$ cat src/rtl/rect_layer_draw.sv
// Multi-rectangle compositor for the VGA pixel path.
// Holds NUM_RECTS rectangles in a double-buffered attribute store. A shadow
// bank takes configuration writes and is copied to the active bank on each
// frame tick. A 2-stage pipeline returns {colour, hit} for the
// highest-priority rectangle (index 0 is highest) that covers the pixel.
module rect_layer_draw #(
  parameter int NUM_RECTS    = 4,
  parameter int COORD_W      = 10,
  parameter int COLOR_W      = 9,
  parameter int FLASH_FRAMES = 30,
  parameter int IDX_W        = (NUM_RECTS > 1) ? $clog2(NUM_RECTS) : 1
) (
  input  logic               clk,
  input  logic               rst_n,
  input  logic [COORD_W-1:0] X,
  input  logic [COORD_W-1:0] Y,
  input  logic               video_on,
  input  logic               frame_tick,
  input  logic               cfg_we,
  input  logic [IDX_W-1:0]   cfg_idx,
  input  logic [COORD_W-1:0] cfg_x1,
  input  logic [COORD_W-1:0] cfg_y1,
  input  logic [COORD_W-1:0] cfg_x2,
  input  logic [COORD_W-1:0] cfg_y2,
  input  logic [COLOR_W-1:0] cfg_color,
  input  logic               cfg_en,
  input  logic               cfg_flash,
  output logic               flash_phase,
  output logic [COLOR_W:0]   RGBt
);

  localparam int FLASH_W = (FLASH_FRAMES > 1) ? $clog2(FLASH_FRAMES) : 1;
  localparam logic [FLASH_W-1:0] FLASH_LAST = FLASH_W'(FLASH_FRAMES - 1);
  // Wide enough to hold NUM_RECTS itself, so out-of-range indices compare correctly.
  localparam logic [IDX_W:0] NUM_RECTS_W = (IDX_W + 1)'(NUM_RECTS);

  // Shadow bank (written by configuration)
  logic [COORD_W-1:0] sh_x1    [NUM_RECTS];
  logic [COORD_W-1:0] sh_y1    [NUM_RECTS];
  logic [COORD_W-1:0] sh_x2    [NUM_RECTS];
  logic [COORD_W-1:0] sh_y2    [NUM_RECTS];
  logic [COLOR_W-1:0] sh_color [NUM_RECTS];
  logic [NUM_RECTS-1:0] sh_en;
  logic [NUM_RECTS-1:0] sh_flash;

  // Active bank (used by the hit test)
  logic [COORD_W-1:0] act_x1    [NUM_RECTS];
  logic [COORD_W-1:0] act_y1    [NUM_RECTS];
  logic [COORD_W-1:0] act_x2    [NUM_RECTS];
  logic [COORD_W-1:0] act_y2    [NUM_RECTS];
  logic [COLOR_W-1:0] act_color [NUM_RECTS];
  logic [NUM_RECTS-1:0] act_en;
  logic [NUM_RECTS-1:0] act_flash;

  logic [FLASH_W-1:0] flash_cnt;

  logic [NUM_RECTS-1:0] hit;
  logic [NUM_RECTS-1:0] s1_hit;
  logic [COLOR_W-1:0]   s1_color [NUM_RECTS];
  logic                 s1_video_on;

  logic [COLOR_W-1:0] win_color;
  logic               any_hit;

  logic wr_ok;
  assign wr_ok = cfg_we && ({1'b0, cfg_idx} < NUM_RECTS_W);

  // Shadow writes and frame-synchronous shadow-to-active copy.
  // NOTE: the attribute store is a register file, not RAM, so every entry is
  // reset; a disabled-at-reset rectangle is what keeps the output blank.
  always_ff @(posedge clk or negedge rst_n) begin
    if (!rst_n) begin
      for (int i = 0; i < NUM_RECTS; i++) begin
        sh_x1[i]     <= '0;
        sh_y1[i]     <= '0;
        sh_x2[i]     <= '0;
        sh_y2[i]     <= '0;
        sh_color[i]  <= '0;
        act_x1[i]    <= '0;
        act_y1[i]    <= '0;
        act_x2[i]    <= '0;
        act_y2[i]    <= '0;
        act_color[i] <= '0;
      end
      sh_en     <= '0;
      sh_flash  <= '0;
      act_en    <= '0;
      act_flash <= '0;
    end else begin
      // NOTE: non-blocking assignment means a copy coinciding with a write
      // takes the pre-write shadow value; the write shows a frame later.
      if (frame_tick) begin
        for (int i = 0; i < NUM_RECTS; i++) begin
          act_x1[i]    <= sh_x1[i];
          act_y1[i]    <= sh_y1[i];
          act_x2[i]    <= sh_x2[i];
          act_y2[i]    <= sh_y2[i];
          act_color[i] <= sh_color[i];
        end
        act_en    <= sh_en;
        act_flash <= sh_flash;
      end
      if (wr_ok) begin
        sh_x1[cfg_idx]    <= cfg_x1;
        sh_y1[cfg_idx]    <= cfg_y1;
        sh_x2[cfg_idx]    <= cfg_x2;
        sh_y2[cfg_idx]    <= cfg_y2;
        sh_color[cfg_idx] <= cfg_color;
        sh_en[cfg_idx]    <= cfg_en;
        sh_flash[cfg_idx] <= cfg_flash;
      end
    end
  end

  // Flash timer: flash_phase toggles after every FLASH_FRAMES frame ticks.
  always_ff @(posedge clk or negedge rst_n) begin
    if (!rst_n) begin
      flash_cnt   <= '0;
      flash_phase <= 1'b0;
    end else if (frame_tick) begin
      if (flash_cnt == FLASH_LAST) begin
        flash_cnt   <= '0;
        flash_phase <= ~flash_phase;
      end else begin
        flash_cnt <= flash_cnt + 1'b1;
      end
    end
  end

  // Per-rectangle hit test on half-open bounds; empty bounds never hit.
  // NOTE: defaulting hit before the loop keeps this block free of latches.
  always_comb begin
    hit = '0;
    for (int i = 0; i < NUM_RECTS; i++) begin
      hit[i] = act_en[i]
             && (X >= act_x1[i]) && (X < act_x2[i])
             && (Y >= act_y1[i]) && (Y < act_y2[i])
             && !(act_flash[i] && flash_phase);
    end
  end

  // Stage 1: register the hit vector, colours and video_on.
  always_ff @(posedge clk or negedge rst_n) begin
    if (!rst_n) begin
      s1_hit      <= '0;
      s1_video_on <= 1'b0;
      for (int i = 0; i < NUM_RECTS; i++) s1_color[i] <= '0;
    end else begin
      s1_hit      <= hit;
      s1_video_on <= video_on;
      for (int i = 0; i < NUM_RECTS; i++) s1_color[i] <= act_color[i];
    end
  end

  // Priority select: scanning from the top index down leaves the lowest hit index.
  always_comb begin
    win_color = '0;
    any_hit   = 1'b0;
    for (int i = NUM_RECTS - 1; i >= 0; i--) begin
      if (s1_hit[i]) begin
        win_color = s1_color[i];
        any_hit   = 1'b1;
      end
    end
  end

  // Stage 2: register {colour, hit}, blanked outside the visible area.
  always_ff @(posedge clk or negedge rst_n) begin
    if (!rst_n) begin
      RGBt <= '0;
    end else if (any_hit && s1_video_on) begin
      RGBt <= {win_color, 1'b1};
    end else begin
      RGBt <= '0;
    end
  end

endmodule

$ cat config.mk
export PLATFORM = asap7
export DESIGN_NAME = rect_layer_draw
export DESIGN_NICKNAME = d
export VERILOG_FILES = /design/src/rtl/rect_layer_draw.sv
export SDC_FILE = /design/constraint.sdc
export NUM_CORES = 1
export LEC_CHECK = 0
export ABC_AREA = 1
export BUFFER_PORTS_ARGS = -buffer_cell BUFx2_ASAP7_75t_R
export CELL_PAD_IN_SITES_DETAIL_PLACEMENT = 1
export CELL_PAD_IN_SITES_GLOBAL_PLACEMENT = 2
export CORE_UTILIZATION = 48
export CORNER = TC
export DETAILED_ROUTE_END_ITERATION = 16
export GPL_TIMING_DRIVEN = 1
export PLACE_DENSITY_LB_ADDON = 0.1
export SYNTH_ARGS = -nofsm -noshare
export SYNTH_HDL_FRONTEND = slang
export SYNTH_SLANG_ARGS = --single-unit
export TNS_END_PERCENT = 5
$ cat constraint.sdc
# times in ps, capacitances in fF
create_clock -name clk -period 777 [get_ports clk]
set_clock_uncertainty 15 [all_clocks]
set_input_delay 194.25 -clock clk [delete_from_list [all_inputs] [get_ports clk]]
set_output_delay 194.25 -clock clk [all_outputs]
set_load 2 [all_outputs]
* After elaboration in Yosys (flattened, before gate mapping) *
Index checks and enable logic that the tools add are counted.

operators by class
  add/sub/neg operators = 1
  order comparisons = 20
  equality and inequality tests = 1
  mux-type cells = 23
  bitwise logic cells = 2
  reduce and logical (&&, ||, !) cells = 32

operators with widths
  cell                 number
  $bwmux 40            4
  $ge 10x10->1         8
  $lt 10x10->1         8
  $mux 9               5
  $bwmux 36            1
  $logic_and 1x1->1    27
  $demux 10 s2         1
  $mux 10              2
  $demux 9 s2          1
  $bwmux 4             2
  $add 5x1->5 const B  1
  $eq 5x5->1 const B   1
  $mux 1               5
  $mux 5               1
  $logic_not 1->1      4
  $ge 3x3->1 const B   1
  $lt 2x3->1 const B   1
  $lt 3x1->1 const B   1
  $not 2->3            1
  $demux 1 s2          1
  $ge 2x1->1 const B   1
  $reduce_and 2->1     1
  $not 1->1            1

word-level totals
  register bits = 465
  input port bits = 78
  output and inout bits = 11
  logic and storage cells = 132

* Longest topological paths before layout *
Gate-level depths: netlist of the first run.

  depth after elaboration = 6
  mapped depth = 10
  gate-level depth less buffers = 9

* Worst setup path before layout of the first run *
Ideal clock, no wire load.

  path kind = input to register
  start point = input port X[1]
  end point = register s1_hit[2]
  library setup time = 23.3 ps
  arrival time = 350.8 ps
  data required time = 738.7 ps
  slack = 387.9 ps
  stages on the path = 10
  path buffers = 2
  cell sequence = BUFx3 -> BUFx4f -> NOR2x1 -> NOR2x1 -> NAND2x1 -> OAI21x1 -> AOI21x1 -> OAI21x1 -> NAND2x2 -> NOR3x2

between the ends
  cells in the longest elaborated chain, start to end = 6
  elaborated cells on any way between the ends = 7
  those cells by class = order compare: 2; reduce/logical: 5

ends and longest elaborated chain
  item                                RTL line  source
  from (decl)                         15        input logic [COORD_W-1:0] X,
  $ge 10x10->1                        136       && (X >= act_x1[i]) && (X < act_x2[i])
  $logic_and 1x1->1                   136
  $logic_and 1x1->1 (*)               136
  $logic_and 1x1->1 (*) (2 in a row)  137       && (Y >= act_y1[i]) && (Y < act_y2[i])
  $logic_and 1x1->1 (*)               138       && !(act_flash[i] && flash_phase);
  net hit[2]                          57        logic [NUM_RECTS-1:0] hit;
  to (signal assigned)                149       s1_hit <= hit;
  to (decl)                           58        logic [NUM_RECTS-1:0] s1_hit;

The timed path passes the listed nets; every way through them passes the cells marked *.
A chain may end at the register's enable or synchronous reset.

* Worst setup path after layout of the first run *
  start point = input port frame_tick
  end point = register act_x1[28] (netlist bit)

RTL lines
  item                             RTL line  source
  from (decl)                      18        input logic frame_tick,
  to (signal, indexed assignment)  94        act_x1[i] <= sh_x1[i];
  to (decl)                        47        logic [COORD_W-1:0] act_x1 [NUM_RECTS];

No word-level cell between the ends.

==> key figures, run 1 <==
STA
  • Slew @ Worst Pin: about 370 ps
  • Final setup viols: 0
  • Final Hold Vio Count: 0
  • Tmin final: about 490 ps
  • Max Clock Freq: 2050 MHz
  • Post-route setup TNS: 0 ps
  • RSZ-0062 raised after global routing: no
  • Tcrit/Tclk final: 62.7%
  • Fin. max-slew vios: 74
  • Worst relative slew slack: -15.3%

Drt
  • Detailed Route Iter0 Violations: roughly 410
  • M4 wire len: 398 um
  • WL M3: 3260 um
  • M2 wire length: 2630 um
  • Drt pass-1 iters: 4
  • Routed Antenna Nets: 0
  • Drt drc: 0
  • Routed wire length per instance: 2.29 um
  • WL final: roughly 6400 um
  • Vias per inst: about 7
  • Via count: ~20k

Worst hold path
  • Hold Crit Class: register to register
  • Hold Crit Start: act_color[18]
  • Worst Hold End: s1_color[18]
  • Worst Hold Depth: 1

Power and ir drop
  • Total power: around 1.8 mW
  • Maximum vdd drop: around 2.2 mV
  • Leakage power: ~220 nW
  • Pwr dens: approximately 4900 nW/um^2

Critical path
  • Worst Reg-to-Reg Cells: 6
  • Crit end category: register
  • Reg-to-Reg Start: s1_hit[2]
  • CP top delay family: buffers and inverters
  • Slowest stage cell, crit path: BUFx3
  • Path type of the worst setup path: input pin to register
  • Worst reg2reg path endpoint: RGBt[6]
  • Crit path arrival time: between 500 and 600 ps
  • R2R Setup Slk: roughly 440 ps
  • CP startpoint kind: input pin
  • Critical path's most frequent cell: BUFx3
  • Slowest stage delay, CP: between 90 and 100 ps
  • Crit-path cells: BUFx3 > INVx8 > BUFx3 > AOI21x1
  • CP max FO: approximately 120
  • Worst Path Required: around 830 ps
  • Buffers & Inverters on Critical Path: 3

Finish
  • Nets: ~2.6k
  • Ant diodes: 0
  • Commonest non-fill, non-tap cells in the layout: DFFASRHQNx1, TIEHIx1, NOR2x1
  • Final Util: ~54%
  • Layout cell share with drive strength beyond 1: between 20 and 25%
  • P&R area growth vs syn: 10.9%

Placed design
  • Port-buffer cells: just under 90
  • Post-DP HPWL: roughly 4200 um
  • GPL Wtd Cong: approximately 0.54

Synthesis
  • Synth Instances: 2077
  • Avg Synthesized Cell Area: about 0.16 um^2
  • Post-synthesis sequential area ratio: between 50% and 60%
  • Synthesized area: between 300 and 400 um^2
  • Top cell type's share of synthesized area: 53.8%
  • Synth area leader: DFFASRHQNx1
  • Top cells by area, synth: DFFASRHQNx1, NOR2x1, AOI21x1, AO21x1, AND2x2
  • Yosys Warn Count: 1
  • Distinct cells, synth: 36
  • Flop and latch count out of synthesis: roughly 470
  • Async SR Flop Fraction: 100%
  • Top_reg_cell synth: DFFASRHQNx1

Clocking
  • Post-cts resize count: 0
  • Num CTS Buffers: 26
  • Clk sink count: 465
  • Clock slew seen by the registers of the worst setup and hold paths: around 16 ps
  • CTS tree: done
  • Clock Tree Root: BUFx8
  • CTS max path bufs: 3
  • Cts hold-fix bufs: 0
  • # H-tree levels: 1
  • Skew-Pair Late Insertion Delay: approximately 100 ps
  • Setup bufs post-CTS: 0

Die
  • Number of top-level pins: 89
  • DIE WIDTH: 28.1 um
  • Total core area: approximately 680 um^2
  • Die Area: around 790 um^2
  • FP Rows: 96
  • Chip height: 28.1 um
  • Initial Util: 48.5%

Status
  • Status: finished with violations
  • Failing checks: slew limit

GRT
  • Grt total ovfl: 0
  • Gr usage total: approximately 10%
  • Vias in the first global route: between 15k and 20k
  • First-pass GRT wire length: 10300 um
  • Largest net degree at the start of global routing: ~130

Flow run
  • Max cap viols: 0
[sequential cells by signal, summed over array words and instances, names as in the netlist, 40 cells and up]
| name | cells |
|---|---|
| act_x2 | 40 |
| act_y1 | 40 |
| sh_y2 | 40 |
| act_x1 | 40 |
| sh_y1 | 40 |
| act_y2 | 40 |
| sh_x1 | 40 |
| sh_x2 | 40 |
[power breakdown]
part           internal [mW]  switching, mW
Sequential             0.748          0.106
Combinational          0.206          0.212
Clock                  0.264          0.252
[kinds of logic (layout without fill, tap and decap cells)]
| group | Yosys count | count (layout) | share of synthesized area, % |
|---|---|---|---|
| AOI/OAI and AO/OA | 598 | 598 | 19.2 |
| and+or+nand+nor | 707 | 707 | 19.2 |
| other | 1 | 465 | 0.0133 |
| adders and majority gates | 33 | 33 | 1.33 |
| xor gates and xnor gates | 36 | 36 | 1.76 |
| buffers and inverters | 237 | 260 | 4.76 |
| DFF | 465 | 465 | 53.8 |
[synth_stat cells, types with 14 or more instances]
| cell type | count |
|---|---|
| NAND2x1 | 129 |
| BUFx2 | 96 |
| XOR2x2 | 23 |
| INVx1 | 108 |
| NOR2x1 | 315 |
| AND2x2 | 205 |
| BUFx3 | 19 |
| DFFASRHQNx1 | 465 |
| MAJx2 | 32 |
| OR3x1 | 16 |
| OAI21x1 | 35 |
| AO21x1 | 247 |
| AOI211x1 | 14 |
| AOI21x1 | 191 |
| OA21x2 | 72 |
[how the worst max path moves through the flow]
stage,slack (ps),cells after the start,start,to
after global routing,301,4,frame_tick,act_x1[28]
after global placement,233,4,frame_tick,act_x1[38]
after detailed placement,226,4,frame_tick,act_x1[19]
after CTS,315,2,flash_phase,flash_phase
final,290,4,frame_tick,act_x1[28]
after floorplan,388,10,X[1],s1_hit[2]
[per-layer routing]
| layer | global-route usage [%] | up-vias | share of wire [%] |
|---|---|---|---|
| M1 | - | 7221 | - |
| M7 | 0 | - | 0 |
| M2 | 24.5 | 11600 | 41 |
| M6 | 0 | 0 | 0 |
| M5 | 1.58 | 0 | 2.3 |
| M3 | 20.8 | 747 | 51 |
| M4 | 1.39 | 99 | 6.2 |
[per-stage QoR]
step | area [um^2] | setup slack, ps | hold slack, ps | cells
after global routing | 364 | 301 | 34.0 | 2805
final | 364 | 290 | 31.7 | 2805
after global placement | 353 | 233 | 35.0 | 2757
after detailed placement | 353 | 226 | 35.1 | 2757
after floorplan | 348 | 388 | 33.7 | 2541
after CTS | 364 | 315 | 29.4 | 2805
[area by class of cell]
| type | count | area (um^2) |
|---|---|---|
| Multi-Input combinational cell | 1374 | 136 |
| Inverter | 109 | 4.87 |
| Fill cell | 4452 | 312 |
| Timing Repair Buffer | 103 | 8.66 |
| Clock buffer | 36 | 9.55 |
| Clock inverter | 12 | 1.02 |
| Tie cell | 465 | 20.3 |
| Sequential cell | 465 | 176 |
| Tap cell | 241 | 7.03 |
(Power assumes the default switching activity.)
==> run 2: changes to the inputs <==
CORE_UTILIZATION = 44   (was 48)
clock period = 487 ps   (was 777 ps; I/O delays follow)
==> run 2 against run 1 <==
  * Worst hold slack lost 10 ps
  * Critical endpoint is now flash_phase
  * Register-to-register slack lost 290 ps
  * Combinational power grew 60%
  * Die area rose by 8.4%
  * Sequential cell count is the same
  * The run now ends clean
  * Final cell count increased by 1.0%
  * Power increased by 63%
  * Critical path depth shrank 2
  * Largest cell class unchanged
  * Core utilization fell by 3.8 points
  * Clock power rose by 72%
  * Count of clock-buffer cells in the layout increased by 1
  * Via count rose by 1.3%
==> key figures, run 2 (synthesized netlist as in run 1, its figures left out) <==
Finish
  • Register area: 176 um^2
  • Filler cell count: around 4.7k
  • Final Util: 50.0%
  • Layout cell share with drive strength beyond 1: about a fifth
  • Area occupied by multi-input gates: 136 um^2
  • P&R area growth vs syn: 12.1%
  • Non-Filler Instances: 2834
  • Commonest non-fill, non-tap cells in the layout: DFFASRHQNx1, TIEHIx1, NOR2x1
  • Nets: about 2.6k
  • Ant diodes: 0

Placed design
  • GPL Wtd Cong: between 0.5 and 0.6
  • Post-DP HPWL: 4350 um
  • Port-buffer cells: 88
  • Place WS: 116 ps
  • Placed insts: between 2k and 3k

Drt
  • WL M3: roughly 3200 um
  • Routed wire length per instance: 2.30 um
  • Drt drc: 0
  • WL final: ~6500 um
  • M2 wire length: ~2800 um
  • M4 wire len: about 380 um
  • Vias per inst: about 7
  • Drt pass-1 iters: 4
  • Routed Antenna Nets: 0
  • Detailed Route Iter0 Violations: between 400 and 500
  • Via count: around 20k

STA
  • Max Clock Freq: 2580 MHz
  • Final Hold Vio Count: 0
  • Tmin final: just under 400 ps
  • Post-route setup TNS: 0 ps
  • Slew @ Worst Pin: approximately 260 ps
  • RSZ-0062 raised after global routing: no
  • Post-route setup slack: 99.2 ps
  • Tcrit/Tclk final: 79.6%
  • Fin. max-slew vios: 0
  • WHS: around 22 ps
  • Final setup viols: 0
  • Worst relative slew slack: around a fifth

Clocking
  • Clock slew seen by the registers of the worst setup and hold paths: ~16 ps
  • Num CTS Buffers: 28
  • CTS max path bufs: 3
  • Clk sink count: approximately 470
  • Skew-Pair Late Insertion Delay: just over 100 ps
  • CTS tree: done
  • # H-tree levels: 1
  • Clock Tree Root: BUFx8
  • Setup bufs post-CTS: 0

GRT
  • M4 Track Usage GR: under 10%
  • Gr usage total: roughly 9.1%
  • GRT Max-Usage Layer: M2
  • Grt total ovfl: 0
  • Largest net degree at the start of global routing: 153
  • Vias in the first global route: ~19k
  • GR Util M3: between 15 and 20%
  • First-pass GRT wire length: approximately 10000 um
  • GR Util M2: a little under a quarter

Die
  • Total core area: approximately 730 um^2
  • Die Area: ~860 um^2
  • FP Rows: 100
  • Chip height: just under 30 um
  • Initial Util: 44.6%
  • Number of top-level pins: 89
  • DIE WIDTH: 29.3 um

Critical path
  • CP startpoint kind: register
  • Crit path arrival time: ~250 ps
  • Reg-to-Reg Start: s1_hit[2]
  • CP startpoint: flash_phase
  • Crit end category: primary output
  • Worst Path Required: approximately 350 ps
  • Path type of the worst setup path: register to primary output
  • CP max FO: 5

Status
  • Status: completed

Power and ir drop
  • Leakage power: about 220 nW
  • Maximum vdd drop: around 5.2 mV
  • Pwr dens: a little under 8000 nW/um^2

Flow run
  • Max cap viols: 0

Worst hold path
  • Hold Crit Class: input pin to async pin
[run 2: cell count changes in the layout (fill, tap and decap cells not counted)]
cell | before | now
BUFx16f | 24 | 26
BUFx6f | 8 | 14
INVx6 | 1 | 0
BUFx10 | 5 | 11
BUFx8 | 8 | 6
BUFx24 | 0 | 1
BUFx3 | 5 | 9
CKINVDCx5p33 | 0 | 1
INVx4 | 5 | 6
BUFx2 | 89 | 88
INVx5 | 1 | 3
[run 2: critical path, cell delays in order (launching register included)]
cell and delay, ps:
DFFASRHQNx1 89, INVx1 32, BUFx2 29
[run 2: layout make-up]
| class | count | area share (%) |
|---|---|---|
| Clock buffer | 37 | 2.84 |
| Sequential cell | 465 | 48.0 |
| Multi-Input combinational cell | 1374 | 37.0 |
| Tap cell | 251 | 1.99 |
| Tie cell | 465 | 5.53 |
| Inverter | 109 | 1.32 |
| Timing Repair Buffer | 118 | 2.96 |
| Clock inverter | 15 | 0.413 |
[run 2: per-stage QoR]
stage | total power, mW | area (um^2)
2_1_floorplan | 1.94 | 348
6_report | 2.92 | 368
3_3_place_gp | 2.04 | 355
4_1_cts | 2.94 | 367
5_1_grt | 3.02 | 368
3_5_place_dp | 2.06 | 355
[run 2: timing repair]
action | in CTS | in global routing
gates resized for setup | 0 | 0
hold endpoints to repair | 7 | 1
setup endpoints to repair | 0 | 0
hold buffers | 1 | 1
[run 2: where the power goes]
group	switching, mW	internal (mW)	total [mW]
sequential	0.171	1.19	1.37
combinational	0.337	0.332	0.669
clock	0.419	0.467	0.885
[run 2: path summary, 6_finish.rpt]
kind	end	slack, ps	cells past startpoint
worst max register to register	RGBt[9]	150	6
worst min-delay path	act_x1[2]	22	2
worst max-delay path	flash_phase	99	2
max in group asynchronous	act_y1[11]	261	4
min in group clk	s1_color[8]	25	1
worst min register to register	s1_color[8]	25	1
[run 2: layer usage]
metal / vias up / share of wire [%]
M1: 7257 / -
M2: 11900 / 43
M3: 678 / 48
M4: 105 / 5.9
M5: 0 / 2.6
M6: 0 / 0
M7: - / 0
==> run 3: changes to the inputs <==
ABC_AREA = 0   (was 1)
CORE_UTILIZATION = 41   (was 44)
clock period = 348 ps   (was 487 ps; I/O delays follow)
==> run 3 against run 2 <==
  * Cell area down 2.1%
  * Worst hold slack worse by 10 ps
  * First-iteration DRC count up 19%
  * Global-route usage about the same
  * Largest power group unchanged
==> key figures, run 3 <==
Status
  • Status: completed

GRT
  • Grt total ovfl: 0
  • Vias in the first global route: ~18k
  • First-pass GRT wire length: approximately 10000 um
  • Largest net degree at the start of global routing: 78
  • Gr usage total: 9.13%

Synthesis
  • Top cells by area, synth: DFFASRHQNx1, AO21x1, AOI21x1, NOR2x1, AND2x2
  • Flop and latch count out of synthesis: about 470
  • Yosys Warn Count: 1
  • Avg Synthesized Cell Area: roughly 0.17 um^2
  • Top cell type's share of synthesized area: a little under three fifths
  • Async SR Flop Fraction: between 90% and 100%
  • Distinct cells, synth: 36
  • Synth area leader: DFFASRHQNx1
  • Most instantiated library cell after synthesis: DFFASRHQNx1
  • Synthesized area: 312 um^2
  • Top post-synthesis cells by count: DFFASRHQNx1, AO21x1, NOR2x1
  • Top_reg_cell synth: DFFASRHQNx1
  • Post-synthesis sequential area ratio: a little under three fifths
  • Synth Instances: 1861

Critical path
  • Buffers & Inverters on Critical Path: 2
  • Crit path arrival time: roughly 230 ps
  • Slowest stage cell, crit path: DFFASRHQNx1
  • Crit-path cells: INVx2 > BUFx2
  • Worst reg2reg path endpoint: s1_hit[1]
  • Worst Path Required: 246 ps
  • Crit end category: primary output
  • Reg-to-Reg Start: act_y2[29]
  • CP max FO: 4
  • CP startpoint kind: register
  • CP top delay family: flip-flops
  • Path type of the worst setup path: register to primary output
  • Worst Reg-to-Reg Cells: 6
  • R2R Setup Slk: about 44 ps
  • CP Depth: 2
  • Slowest stage delay, CP: ~77 ps

Drt
  • Routed wire length per instance: about 2.4 um
  • M4 wire len: approximately 340 um
  • Drt drc: 0
  • Vias per inst: between 7 and 8
  • Routed Antenna Nets: 0
  • Drt pass-1 iters: 4
  • Detailed Route Iter0 Violations: roughly 500
  • WL M3: ~3200 um
  • Via count: about 19k
  • WL final: approximately 6600 um
  • M2 wire length: just under 3000 um

STA
  • Tcrit/Tclk final: between 90% and 100%
  • Fin. max-slew vios: 0
  • Post-route setup slack: 17.0 ps
  • Worst relative slew slack: 18.5%
  • Post-route setup TNS: 0 ps
  • Max Clock Freq: approximately 3000 MHz
  • Tmin final: around 330 ps
  • Final Hold Vio Count: 0
  • RSZ-0062 raised after global routing: no
  • Final setup viols: 0
  • Slew @ Worst Pin: approximately 260 ps

Worst hold path
  • Worst Hold Depth: 3
  • Hold Crit Start: cfg_y1[6]
  • Worst Hold End: sh_y1[16]
  • Hold Crit Class: input pin to register

Power and ir drop
  • Combinational Power Share: between 20% and 30%
  • Clock share of power: slightly above 30%
  • Flop pwr share: between 40% and 50%
  • NetSw: 1.22 mW
  • Leakage power: around 220 nW
  • Sw frac: 30.5%
  • Pint: ~2.8 mW
  • Pwr dens: roughly 11000 nW/um^2
  • Maximum vdd drop: 4.53 mV

Die
  • Initial Util: just over 40%
  • Number of top-level pins: 89
  • Chip height: between 20 and 30 um
  • Die Area: between 800 and 900 um^2
  • FP Rows: approximately 100
  • Total core area: ~750 um^2
  • DIE WIDTH: ~30 um

Clocking
  • Clk sink count: between 400 and 500
  • Setup bufs post-CTS: 0
  • CTS max path bufs: 3
  • CTS tree: done
  • Skew-Pair Late Insertion Delay: 102 ps
  • # H-tree levels: 1
  • Num CTS Buffers: 28
  • Clock Tree Root: BUFx8
  • Clock slew seen by the registers of the worst setup and hold paths: 19 ps

Finish
  • Register area: between 150 and 200 um^2
  • Ant diodes: 0
  • Commonest non-fill, non-tap cells in the layout: DFFASRHQNx1, TIEHIx1, AO21x1
  • Layout cell share with drive strength beyond 1: ~28%
  • Nets: ~2.5k
  • Filler cell count: 4582
  • P&R area growth vs syn: 15.2%
  • Area occupied by multi-input gates: approximately 120 um^2

Placed design
  • GPL Wtd Cong: around 0.56
  • Place WS: -0.141 ps
  • Port-buffer cells: between 80 and 90
  • Post-DP HPWL: between 4000 and 5000 um

Flow run
  • Max cap viols: 0
-- run 3: cell count changes in the layout (fill, tap and decap cells not counted), moves of 19 or more --
cell	before	now
BUFx2	88	144
OA211x2	13	50
NOR2x1	315	209
NAND2x1	129	54
OR2x2	11	30
OAI21x1	35	6
OA21x2	72	53
XOR2x2	23	52
AOI21x1	191	168
AND2x2	205	183
INVx1	108	63
AO22x1	5	32
-- run 3: kinds of logic (layout without fill, tap and decap cells) --
family / Yosys count / count (layout) / synth area share [%]
AO/OA/AOI/OAI: 588 / 588 / 20.4
AND/OR/NAND/NOR: 530 / 530 / 14.9
flip-flops: 465 / 465 / 56.4
buffers and inverters: 189 / 313 / 3.95
XOR/XNOR: 55 / 55 / 2.83
adder cells (fa/ha/maj): 33 / 33 / 1.39
other: 1 / 465 / 0.0140
-- run 3: how the worst max path moves through the flow --
stage | start | endpoint | slack [ps]
final | flash_phase | flash_phase | 17
after global routing | flash_phase | flash_phase | 6
after CTS | flash_phase | flash_phase | 2
after detailed placement | Y[9] | s1_hit[3] | -0.1
after global placement | Y[9] | s1_hit[3] | 5
after floorplan | Y[9] | s1_hit[1] | 38
-- run 3: worst min-delay path: stages --
cell and delay, ps:
BUFx2 15, BUFx2 20, AO21x1 21
-- run 3: routing by layer --
| metal | share of wire (%) | GRT usage [%] | vias to the layer above |
|---|---|---|---|
| M1 | - | - | 6919 |
| M2 | 44 | 23.6 | 11600 |
| M3 | 49 | 18.5 | 647 |
| M4 | 5.1 | 1.34 | 89 |
| M5 | 2.1 | 1.46 | 0 |
| M6 | 0 | 0 | 0 |
| M7 | 0 | 0 | - |
-- run 3: power groups by stage --
stage          clock, mW  sequential [mW]  combinational [mW]
2_1_floorplan          0             1.88               0.730
3_3_place_gp           0             1.93               0.848
3_5_place_dp           0             1.93               0.858
4_1_cts             1.25             1.90               0.872
5_1_grt             1.30             1.92               0.918
6_report            1.23             1.90               0.869
-- run 3: what timing repair did --
item / in CTS / in global routing
hold buffers: 55 / 1
hold endpoints to repair: 241 / 1
resized for setup: 0 / 1
setup endpoints to repair: 0 / 1
-- run 3: layout make-up --
type | count | share of cell area [%]
Multi-Input combinational cell | 1206 | 34.4
Tie cell | 465 | 5.65
Sequential cell | 465 | 49.0
Clock buffer | 38 | 2.88
Timing Repair Buffer | 196 | 4.92
Clock inverter | 14 | 0.365
Inverter | 65 | 0.806
Tap cell | 253 | 2.05
-- run 3: metrics by stage --
stage | hold slack, ps | instance area [um^2] | instances | utilization (%) | power (mW)
final | 11.0 | 360 | 2702 | 47.9 | 4.00
after global routing | 4.82 | 360 | 2702 | 47.9 | 4.14
after CTS | 0.776 | 360 | 2701 | 47.9 | 4.03
after detailed placement | 35.1 | 344 | 2594 | 45.8 | 2.79
after global placement | 35.1 | 344 | 2594 | 45.8 | 2.78
after floorplan | 33.8 | 333 | 2325 | - | 2.61
